**config.mk**
```make
export PLATFORM = asap7
export DESIGN_NAME = panxi_pc_gen
export DESIGN_NICKNAME = d
export VERILOG_FILES = /design/src/rtl/panxi_pc_gen_pkg.sv /design/src/rtl/panxi_pc_gen_ras.sv /design/src/rtl/panxi_pc_gen.sv
export SDC_FILE = /design/constraint.sdc
export NUM_CORES = 1
export LEC_CHECK = 0
export ABC_AREA = 1
export BUFFER_PORTS_ARGS = -buffer_cell BUFx2_ASAP7_75t_R
export CORE_ASPECT_RATIO = 0.9
export CORE_MARGIN = 0.5
export CORE_UTILIZATION = 55
export CORNER = TC
export DETAILED_ROUTE_END_ITERATION = 6
export PLACE_DENSITY = 0.79
export SLEW_MARGIN = 20
export SYNTH_ARGS = -nofsm -noshare
export SYNTH_HDL_FRONTEND = slang
export SYNTH_HIERARCHICAL = 1
export SYNTH_MINIMUM_KEEP_SIZE = 0
export SYNTH_SLANG_ARGS = --single-unit
export TNS_END_PERCENT = 100
```
**constraint.sdc**
```tcl
# times in ps, capacitances in fF
create_clock -name clk -period 390 [get_ports clk]
set_input_delay 19.5 -clock clk [delete_from_list [all_inputs] [get_ports clk]]
set_output_delay 19.5 -clock clk [all_outputs]
set_load 5 [all_outputs]
```
**src/rtl/panxi_pc_gen_pkg.sv**
```systemverilog
// panxi_pc_gen shared definitions
// default widths, reset vector and PC state encoding
package panxi_pc_gen_pkg;

  localparam int unsigned PANXI_DW = 32;
  localparam logic [PANXI_DW-1:0] PANXI_RST_VEC = 32'h0;

  typedef enum logic {
    PC_BOOT = 1'b0,
    PC_RUN  = 1'b1
  } pc_state_e;

endpackage

```
**src/rtl/panxi_pc_gen_ras.sv**
```systemverilog
// panxi_ras: return-address stack
// circular pointer with saturating count; full push overwrites oldest
module panxi_ras #(
  parameter int unsigned DW        = 32,
  parameter int unsigned RAS_DEPTH = 4
) (
  input  logic                         clk,
  input  logic                         rst,
  input  logic                         clr,
  input  logic                         push,
  input  logic                         pop,
  input  logic [DW-1:0]                push_data,
  output logic [DW-1:0]                top,
  output logic [$clog2(RAS_DEPTH):0]   cnt
);

  localparam int unsigned PW = $clog2(RAS_DEPTH);
  localparam int unsigned CW = PW + 1;

  logic [DW-1:0] mem [RAS_DEPTH];
  logic [PW-1:0] ptr_q;
  logic [PW-1:0] top_idx;
  logic [CW-1:0] cnt_q;
  logic          pop_ok;
  logic          full;

  assign top_idx = ptr_q - PW'(1);
  assign top     = mem[top_idx];
  assign cnt     = cnt_q;
  assign pop_ok  = pop & (cnt_q != '0);
  assign full    = (cnt_q == CW'(RAS_DEPTH));

  // pointer and count; push+pop replaces top in place
  always_ff @(posedge clk or posedge rst) begin
    if (rst) begin
      ptr_q <= '0;
      cnt_q <= '0;
    end else if (clr) begin
      ptr_q <= '0;
      cnt_q <= '0;
    end else if (push && pop_ok) begin
      ptr_q <= ptr_q;
      cnt_q <= cnt_q;
    end else if (push) begin
      ptr_q <= ptr_q + PW'(1);
      if (!full)
        cnt_q <= cnt_q + CW'(1);
    end else if (pop_ok) begin
      ptr_q <= ptr_q - PW'(1);
      cnt_q <= cnt_q - CW'(1);
    end
  end

  // entry storage; contents need no reset, count gates use
  always_ff @(posedge clk) begin
    if (!clr) begin
      if (push && pop_ok)
        mem[top_idx] <= push_data;
      else if (push)
        mem[ptr_q] <= push_data;
    end
  end

endmodule

```
**src/rtl/panxi_pc_gen.sv**
```systemverilog
// panxi_pc_gen: IFU program-counter generator
// reset vector, trap/jump redirect, fetch handshake, RAS prediction
module panxi_pc_gen
  import panxi_pc_gen_pkg::*;
#(
  parameter int unsigned   DW        = PANXI_DW,
  parameter logic [DW-1:0] RST_VEC   = PANXI_RST_VEC,
  parameter int unsigned   C_EXT     = 1,
  parameter int unsigned   RAS_DEPTH = 4
) (
  input  logic                       clk,
  input  logic                       rst,
  input  logic                       rst_jtag_xi,
  input  logic                       trap_en_xi,
  input  logic [DW-1:0]              trap_addr_xi,
  input  logic                       jmp_en_xi,
  input  logic [DW-1:0]              jmp_addr_xi,
  input  logic                       hold_xi,
  input  logic                       fetch_ready_xi,
  input  logic                       ilen16_xi,
  input  logic                       call_xi,
  input  logic                       ret_xi,
  output logic [DW-1:0]              pc_xo,
  output logic                       pc_valid_xo,
  output logic [$clog2(RAS_DEPTH):0] ras_cnt_xo
);

  pc_state_e     state_q;
  pc_state_e     state_nxt;
  logic [DW-1:0] pc_q;
  logic [DW-1:0] pc_nxt;
  logic [DW-1:0] step;
  logic [DW-1:0] pc_seq;
  logic [DW-1:0] ras_top;
  logic          acc;
  logic          ras_live;
  logic          ras_en;
  logic          ras_push;
  logic          ras_pop;

  function automatic logic [DW-1:0] align(
    input logic [DW-1:0] a
  );
    logic [DW-1:0] r;
    r = a;
    r[0] = 1'b0;
    if (C_EXT == 0)
      r[1] = 1'b0;
    return r;
  endfunction

  assign pc_xo       = pc_q;
  assign pc_valid_xo = (state_q == PC_RUN);
  assign acc         = pc_valid_xo & fetch_ready_xi & ~hold_xi;
  assign step        = ((C_EXT != 0) && ilen16_xi) ? DW'(2) : DW'(4);
  assign pc_seq      = pc_q + step;
  assign ras_live    = (ras_cnt_xo != '0);

  // RAS moves only on a plain accept, never alongside a redirect
  assign ras_en   = acc & ~trap_en_xi & ~jmp_en_xi & ~rst_jtag_xi;
  assign ras_push = ras_en & call_xi;
  assign ras_pop  = ras_en & ret_xi & ras_live;

  panxi_ras #(
    .DW        (DW),
    .RAS_DEPTH (RAS_DEPTH)
  ) u_ras (
    .clk       (clk),
    .rst       (rst),
    .clr       (rst_jtag_xi),
    .push      (ras_push),
    .pop       (ras_pop),
    .push_data (pc_seq),
    .top       (ras_top),
    .cnt       (ras_cnt_xo)
  );

  // next-PC priority mux: debug reset, trap, jump, ret, step, hold
  always_comb begin
    state_nxt = PC_RUN;
    pc_nxt    = pc_q;
    if (rst_jtag_xi) begin
      state_nxt = PC_BOOT;
      pc_nxt    = RST_VEC;
    end else if (trap_en_xi) begin
      pc_nxt = align(trap_addr_xi);
    end else if (jmp_en_xi) begin
      pc_nxt = align(jmp_addr_xi);
    end else if (acc && ret_xi && ras_live) begin
      pc_nxt = align(ras_top);
    end else if (acc) begin
      pc_nxt = pc_seq;
    end
  end

  // state and PC registers
  always_ff @(posedge clk or posedge rst) begin
    if (rst) begin
      state_q <= PC_BOOT;
      pc_q    <= RST_VEC;
    end else begin
      state_q <= state_nxt;
      pc_q    <= pc_nxt;
    end
  end

endmodule

```
==> results.cfg, run 1 <==
[finish]
area_delta_synth_final_pct = 15.8
num-fill-cells = 1358
diodes = 0
final_cells = 1784
final_nets = 1724
drive_gt1_frac = 0.267
finalInstanceArea_um2 = 199

[timing]
max_freq_ghz = 2.63
rsz0062_at_grt = no
hold_viol = 0
finalWorstSetupSlack_ps = 9.85
finalSetupViolCount = 0
drv_slew = 0
maxSlewHeadroom = 0.343
finClkSkew_ps = 6.44
post-route-period-util = 0.975
fin_crit_ps = 380
worst_pin_slew_ps = 210

[die]
core_um2 = 306
io_pins = 110
fp.dieW_um = 19.6
num_rows = 61
fp.dieArea_um2 = 349
die_h_um = 17.8
initial_utilization = 0.562

[worst_setup_path]
crit_type = reg -> reg
path_max_fanout = 28
cp_common_cell = OAI21x1
critPathTopFamily = simple AND/OR/NAND/NOR gates
path_buf_inv = 2
worst_setup_path_start_kind = register
cp_slowest_cell = DFFASRHQNx1
crit_chain = INVx4, OR3x1, AND3x4, AND2x4, OAI21x1, AO21x1, NAND2x2, BUFx6f, OAI21x1, NAND2x1
crit_path_end_kind = register
arrival_ps = 451
worstPathRequired_ps = 461
rrSetupSlack_ps = 10
cp_slowest_stage_delay_ps = 72

[grt]
grt_pass1_wl_um = 5940
grt_max_degree = 58
grt.total_usage = 0.131
grt_pass1_vias = 11800
grt_overflow = 0

[yosys]
netlist_area_um2 = 172
synth_warnings = 33
syn_inst = 1403
syn_area_per_cell_um2 = 0.122

[drt]
vias = 12800
routedWlPerCell_um = 2.09
drtAntennaViolNets = 0
first_pass_iters = 4
wirelength_um = 3720
drt-initial-drc-count = 250
viasPerCell = 7.16
drc = 0

[clock_tree]
cts_tree = built
clock_path_buffers = 2
cts_sinks = 161
cts_root_buffer = BUFx4
cts_buffers = 17
post_cts_resized = 0
cts_max_level = 4
clk_latency_ps = 87
clk_pin_slew_ps = 19

[power]
switchingPower_mw = 0.560
p_comb_frac = 0.329
clock_power_share = 0.327
p_int_mw = 0.903
vdd_drop_max_mv = 4.61
p_leak_nw = 167
power.density_nw_per_um2 = 7350
switching_share = 0.383
p_seq_frac = 0.344
power_mw = 1.46

[hold_path]
hp-class = in -> reg

[place]
dp.cells = 1595
place_congestion = 0.595
portBuffers = 106
pre_cts_ws_ps = 6.62
place_area_um2 = 181
dp_hpwl_um = 2590

[run_status]
status = complete, no violations

[job]
cap_violations = 0
[flip-flops by register name, summed over array words and instances (netlist names)]
register and cells:
u_ras/cnt 3, u_ras/mem 124, u_ras/ptr_q 2, pc_valid_xo 1
pc_xo 31
[routing by layer]
metal	vias up	wire [µm]	part of all wire	track usage
M1	4945	-	-	-
M2	6857	1360	0.36	0.322
M3	890	1850	0.50	0.266
M4	72	471	0.13	0.0340
M5	2	50	0.013	0.0188
M6	0	0	0	0
M7	-	0	0	0
[worst min-delay path, delay by kind of cell]
family          cells  cell delay, ps
buf+inv             4              59
compound gates      3              28
[worst paths after layout]
check | cells past startpoint | endpoint | from
setup / recovery | 10 | u_ras/mem[0][5] | u_ras/cnt[2]
hold / removal | 7 | pc_xo[29] | jmp_addr_xi[29]
setup reg to reg | 10 | u_ras/mem[0][5] | u_ras/cnt[2]
hold reg to reg | 3 | u_ras/mem[2][27] | u_ras/mem[2][27]
max in group asynchronous | 7 | pc_xo[19] | rst
min in group asynchronous | 7 | u_ras/ptr_q[1] | rst
[final cells by class]
type,instances,area (µm²),area share
inverter,244,10.9,0.0548
sequential,161,50.2,0.252
clock inverter,12,2.14,0.0108
clock buffer,20,4.36,0.0219
timing repair buffer,321,26.0,0.131
tap,122,3.56,0.0179
tie,38,1.66,0.00835
multi-input combinational,866,100,0.503
[stage by stage]
stage / util / hold slack (ps) / TNS, ps
6_report: 0.650 / 3.13 / 0
3_5_place_dp: 0.591 / 31.5 / 0
3_3_place_gp: 0.591 / 30.9 / 0
4_1_cts: 0.649 / 1.43 / 0
5_1_grt: 0.650 / 1.34 / 0
2_1_floorplan: - / 9.01 / -560
[cell usage in the layout (no fill, tap or decap), types with 17 or more instances in the layout]
master,count
OAI21x1,174
OA21x2,26
AO21x1,34
NAND3x1,133
NOR2x1,92
AO221x1,31
BUFx10,17
BUFx2,259
DFFASRHQNx1,37
NAND2x1,187
BUFx6f,27
AOI21x1,72
DFFHQNx1,124
BUFx3,34
AOI22x1,31
INVx1,232
TIEHIx1,37
[power by group through the flow]
stage	Combinational, mW	Clock [mW]	Sequential (mW)
2_1_floorplan	0.399	0	0.518
3_3_place_gp	0.442	0	0.518
3_5_place_dp	0.445	0	0.518
4_1_cts	0.476	0.479	0.503
5_1_grt	0.499	0.493	0.503
6_report	0.481	0.478	0.503
[repair_timing]
| action | CTS | global route |
|---|---|---|
| hold endpoints to repair | 72 | 0 |
| setup endpoints to repair | 0 | 93 |
| setup buffers | 0 | 3 |
| hold buffers | 153 | 0 |
Power figures use the tool's default switching activity.
==> inputs of run 2 (changes only) <==
Settings changed: CORE_UTILIZATION 55 to 53, PLACE_DENSITY 0.79 to 0.77.
==> results.cfg, run 2 (synthesis results as in run 1) <==
[worst_setup_path]
reg2regPathDepth = 11
rr_endpoint = u_ras/mem[0][29]
crit_path_end_kind = register
rrSetupSlack_ps = -34
path_max_fanout = 62
r2r_start = u_ras/cnt[1]
crit_type = reg -> reg
worst_setup_path_start_kind = register
worstPathRequired_ps = 468
startpoint = u_ras/cnt[1]
arrival_ps = 502

[finish]
top_register = u_ras/mem
mostFrequentLayoutCells = BUFx2, INVx1, NAND2x1, OAI21x1, DFFHQNx1
layout_commonest_cell = BUFx2
final_util = 0.622
diodes = 0
final_cells = 1759
final_nets = 1696
area_delta_synth_final_pct = 16.4
largest_register_ffs = 124
drive_gt1_frac = 0.266

[job]
cap_violations = 0

[timing]
hold_viol = 0
drv_slew = 0
finalWorstSetupSlack_ps = -33.6
worst_pin_slew_ps = 217
finalSetupViolCount = 31
hold_ws_ps = 3.43
setup_tns_ps = -577
maxSlewHeadroom = 0.323
post-route-period-util = 1.09
fin_crit_ps = 424
finClkSkew_ps = 6.13
max_freq_ghz = 2.36

[place]
place_congestion = 0.600
portBuffers = 106
dp.cells = 1580
dp_hpwl_um = 2440

[drt]
drc = 0
drtAntennaViolNets = 0
wl_m3_um = 1830
m2_length_um = 1450
wl_m4_um = 412
drt-initial-drc-count = 215
viasPerCell = 7.27
wirelength_um = 3750
highest_layer = M5
first_pass_iters = 4
routedWlPerCell_um = 2.13
vias = 12800

[clock_tree]
cts_tree = built
clk_latency_ps = 86
cts_root_buffer = BUFx4
cts_sinks = 161
cts_buffers = 17
cts_max_level = 4
clk_pin_slew_ps = 16
clock_path_buffers = 2

[run_status]
violations = setup timing
status = complete, but fails checks

[grt]
grt_overflow = 0
grt.total_usage = 0.124
grt_pass1_wl_um = 5790
grt_max_degree = 63
grt_pass1_vias = 11700

[power]
power_mw = 1.46
power.density_nw_per_um2 = 7310
vdd_drop_max_mv = 4.19
p_leak_nw = 171

[die]
fp.dieW_um = 20.0
die_h_um = 18.1
num_rows = 63
fp.dieArea_um2 = 361
initial_utilization = 0.534
core_um2 = 321
io_pins = 110

[hold_path]
hp-class = in -> async
==> run 2: cell count changes in the layout (fill, tap and decap cells not counted), moves of 2 or more <==
| cell | change |
|---|---|
| NAND3x1 | -18 |
| BUFx6f | -17 |
| BUFx10 | +5 |
| NAND3x2 | +18 |
| BUFx3 | -4 |
| INVx5 | -3 |
| BUFx16f | +3 |
| BUFx24 | +5 |
| CKINVDCx6p67 | -2 |
| INVx6 | -3 |
| BUFx2 | -12 |
==> run 2: layout make-up <==
cell class | instances | area (µm²)
fillers | 1478 | 121
multi-input cells | 865 | 102
flip-flops and latches | 161 | 50.2
repair buffers | 294 | 25.9
inverters | 244 | 10.9
clock buffers | 29 | 5.12
well taps | 126 | 3.67
tie cells | 38 | 1.66
clock inverters | 2 | 0.146
==> run 2: worst max-delay path, stage by stage (launching register included) <==
cell and delay [ps]:
DFFASRHQNx1 66, INVx2 17, OR3x1 29, AND3x4 32
AND2x4 23, OAI21x1 21, BUFx6f 28, NAND3x1 15
AOI21x1 18, BUFx24 35, NAND3x2 55, NAND2x1 15
==> run 2: worst max path at each step <==
stage | endpoint | slack (ps)
2_1_floorplan | u_ras/mem[1][10] | -9
3_3_place_gp | u_ras/mem[1][28] | 12
3_5_place_dp | u_ras/mem[1][28] | 8
4_1_cts | u_ras/mem[1][29] | 2
5_1_grt | u_ras/mem[0][8] | -4
6_report | u_ras/mem[0][29] | -34
==> run 2: metrics by stage <==
| step | cell area (µm²) | setup WS, ps |
|---|---|---|
| floorplan | 175 | -8.63 |
| global placement | 181 | 12.2 |
| detailed placement | 181 | 7.82 |
| CTS | 196 | 1.62 |
| global route | 200 | -4.30 |
| finish | 200 | -33.6 |
==> run 2: routing by layer <==
metal  vias to the layer above  global-route usage
M1                        4870                   -
M2                        7014               0.306
M3                         839               0.251
M4                          70              0.0256
M5                           0              0.0174
M6                           0                   0
M7                           -                   0
==> run 2: where the power goes <==
part	switching (mW)	internal, mW
registers	0.0197	0.485
logic	0.328	0.178
clock network	0.186	0.265
total	0.534	0.928
==> run 2: what timing repair did <==
item | 4_1_cts | 5_1_grt
setup buffers | 0 | 9
resized for setup | 0 | 23
setup endpoints to repair | 0 | 109
endpoints found under the hold margin | 72 | 0
hold buffers | 136 | 0
==> inputs of run 3 (changes only) <==
Settings changed: CAP_MARGIN set to 10, CORE_ASPECT_RATIO 0.9 to 1.5.
==> results.cfg, run 3 (synthesis results as in run 1) <==
[worst_setup_path]
path_buf_inv = 3
path_depth = 11
cp_slowest_stage_delay_ps = 71
critPathTopFamily = simple AND/OR/NAND/NOR gates
crit_chain = INVx4, OR3x1, AND3x4, AND2x4, OAI21x1, BUFx3, NAND3x1, AOI21x1, BUFx8, NAND3x2, NAND2x1
crit_type = reg -> reg
arrival_ps = 465
reg2regPathDepth = 11
worst_setup_path_start_kind = register
crit_path_end_kind = register
cp_slowest_cell = DFFASRHQNx1
worstPathRequired_ps = 462
path_max_fanout = 25

[hold_path]
hold_depth = 6
hp-class = in -> reg

[drt]
vias = 12500
drt-initial-drc-count = 249
wirelength_um = 3730
first_pass_iters = 4
m2_length_um = 1310
routedWlPerCell_um = 2.08
wl_m4_um = 311
drc = 0
drtAntennaViolNets = 0
viasPerCell = 6.98
wl_m3_um = 2000

[grt]
grt_pass1_wl_um = 5850
grt_max_degree = 58
grt_pass1_vias = 12100
grt_overflow = 0
grt.total_usage = 0.126

[die]
fp.dieW_um = 15.7
initial_utilization = 0.537
core_um2 = 320
num_rows = 81
io_pins = 110
fp.dieArea_um2 = 362
die_h_um = 23.1

[clock_tree]
cts_buffers = 17
clk_pin_slew_ps = 13
clk_latency_ps = 79
cts_max_level = 4
cts_root_buffer = BUFx8
cts_sinks = 161
clock_path_buffers = 2
cts_tree = built

[timing]
finalWorstSetupSlack_ps = -2.93
max_freq_ghz = 2.54
maxSlewHeadroom = 0.349
post-route-period-util = 1.01
worst_pin_slew_ps = 208
drv_slew = 0
fin_crit_ps = 393
hold_viol = 0
finClkSkew_ps = 6.09
finalSetupViolCount = 5
rsz0062_at_grt = yes

[place]
pre_cts_ws_ps = 17.8
dp.cells = 1626
place_congestion = 0.559
dp_hpwl_um = 2510
portBuffers = 106

[finish]
num-fill-cells = 1510
layout_commonest_cell = BUFx2
final_util = 0.630
multi_input_area_um2 = 103
diodes = 0
seq_area_um2 = 50.2
final_nets = 1695
mostFrequentLayoutCells = BUFx2, INVx1, NAND2x1, OAI21x1, DFFHQNx1
largest_register_ffs = 124
final_cells = 1793
drive_gt1_frac = 0.269
area_delta_synth_final_pct = 17.3
top_register = u_ras/mem

[power]
switching_share = 0.356
vdd_drop_max_mv = 4.41
p_int_mw = 1.00
power.density_nw_per_um2 = 7740
p_comb_frac = 0.316
clock_power_share = 0.359
p_seq_frac = 0.325
switchingPower_mw = 0.555
p_leak_nw = 169

[run_status]
status = complete, but fails checks
violations = setup timing

[job]
cap_violations = 0
[run 3: per-stage QoR]
step	TNS [ps]	total power [mW]	hold WS, ps	cell area, µm²
2_1_floorplan	-560	0.917	9.01	175
3_3_place_gp	0	0.958	30.4	181
3_5_place_dp	0	0.960	32.0	181
4_1_cts	0	1.54	0.365	198
5_1_grt	-48.4	1.60	1.01	202
6_report	-7.46	1.56	2.81	202
[run 3: what timing repair did]
item,CTS,global route
resized for setup,0,26
setup buffers,0,6
endpoints found under the hold margin,53,0
hold buffers,130,0
setup endpoints to repair,0,41
[run 3: metal layers]
metal | part of all wire | GRT usage
M7 | 0 | 0
M6 | 0 | 0
M5 | 0.030 | 0.0347
M4 | 0.083 | 0.0197
M3 | 0.54 | 0.275
M2 | 0.35 | 0.278
[run 3: final cells by class]
cell class                      count  area share
Multi-Input combinational cell    865       0.512
Sequential cell                   161       0.249
Timing Repair Buffer              293       0.119
Inverter                          244      0.0541
Clock buffer                       26      0.0324
Tap cell                          162      0.0234
Tie cell                           38     0.00825
Clock inverter                      4     0.00145
[run 3: power groups by stage]
stage	registers [mW]	logic (mW)	clock network (mW)
after CTS	0.507	0.468	0.561
final	0.507	0.493	0.560
after global placement	0.519	0.439	0
after floorplan	0.518	0.399	0
after global routing	0.508	0.510	0.577
after detailed placement	0.519	0.441	0
[run 3: tightest hold or removal path: cells and delay by family]
kind / cells / cell delay, ps
compound gates: 3 / 33
buf+inv: 3 / 43
[run 3: path summary, 6_finish.rpt]
kind | start | endpoint | slack (ps)
min reg2reg | u_ras/mem[2][21] | u_ras/mem[2][21] | 62
min in group asynchronous | rst | u_ras/cnt[0] | 13
max in group asynchronous | rst | pc_xo[31] | 248
max reg2reg | u_ras/cnt[2] | u_ras/mem[1][31] | -3
min | jmp_addr_xi[24] | pc_xo[24] | 3
max | u_ras/cnt[2] | u_ras/mem[1][31] | -3
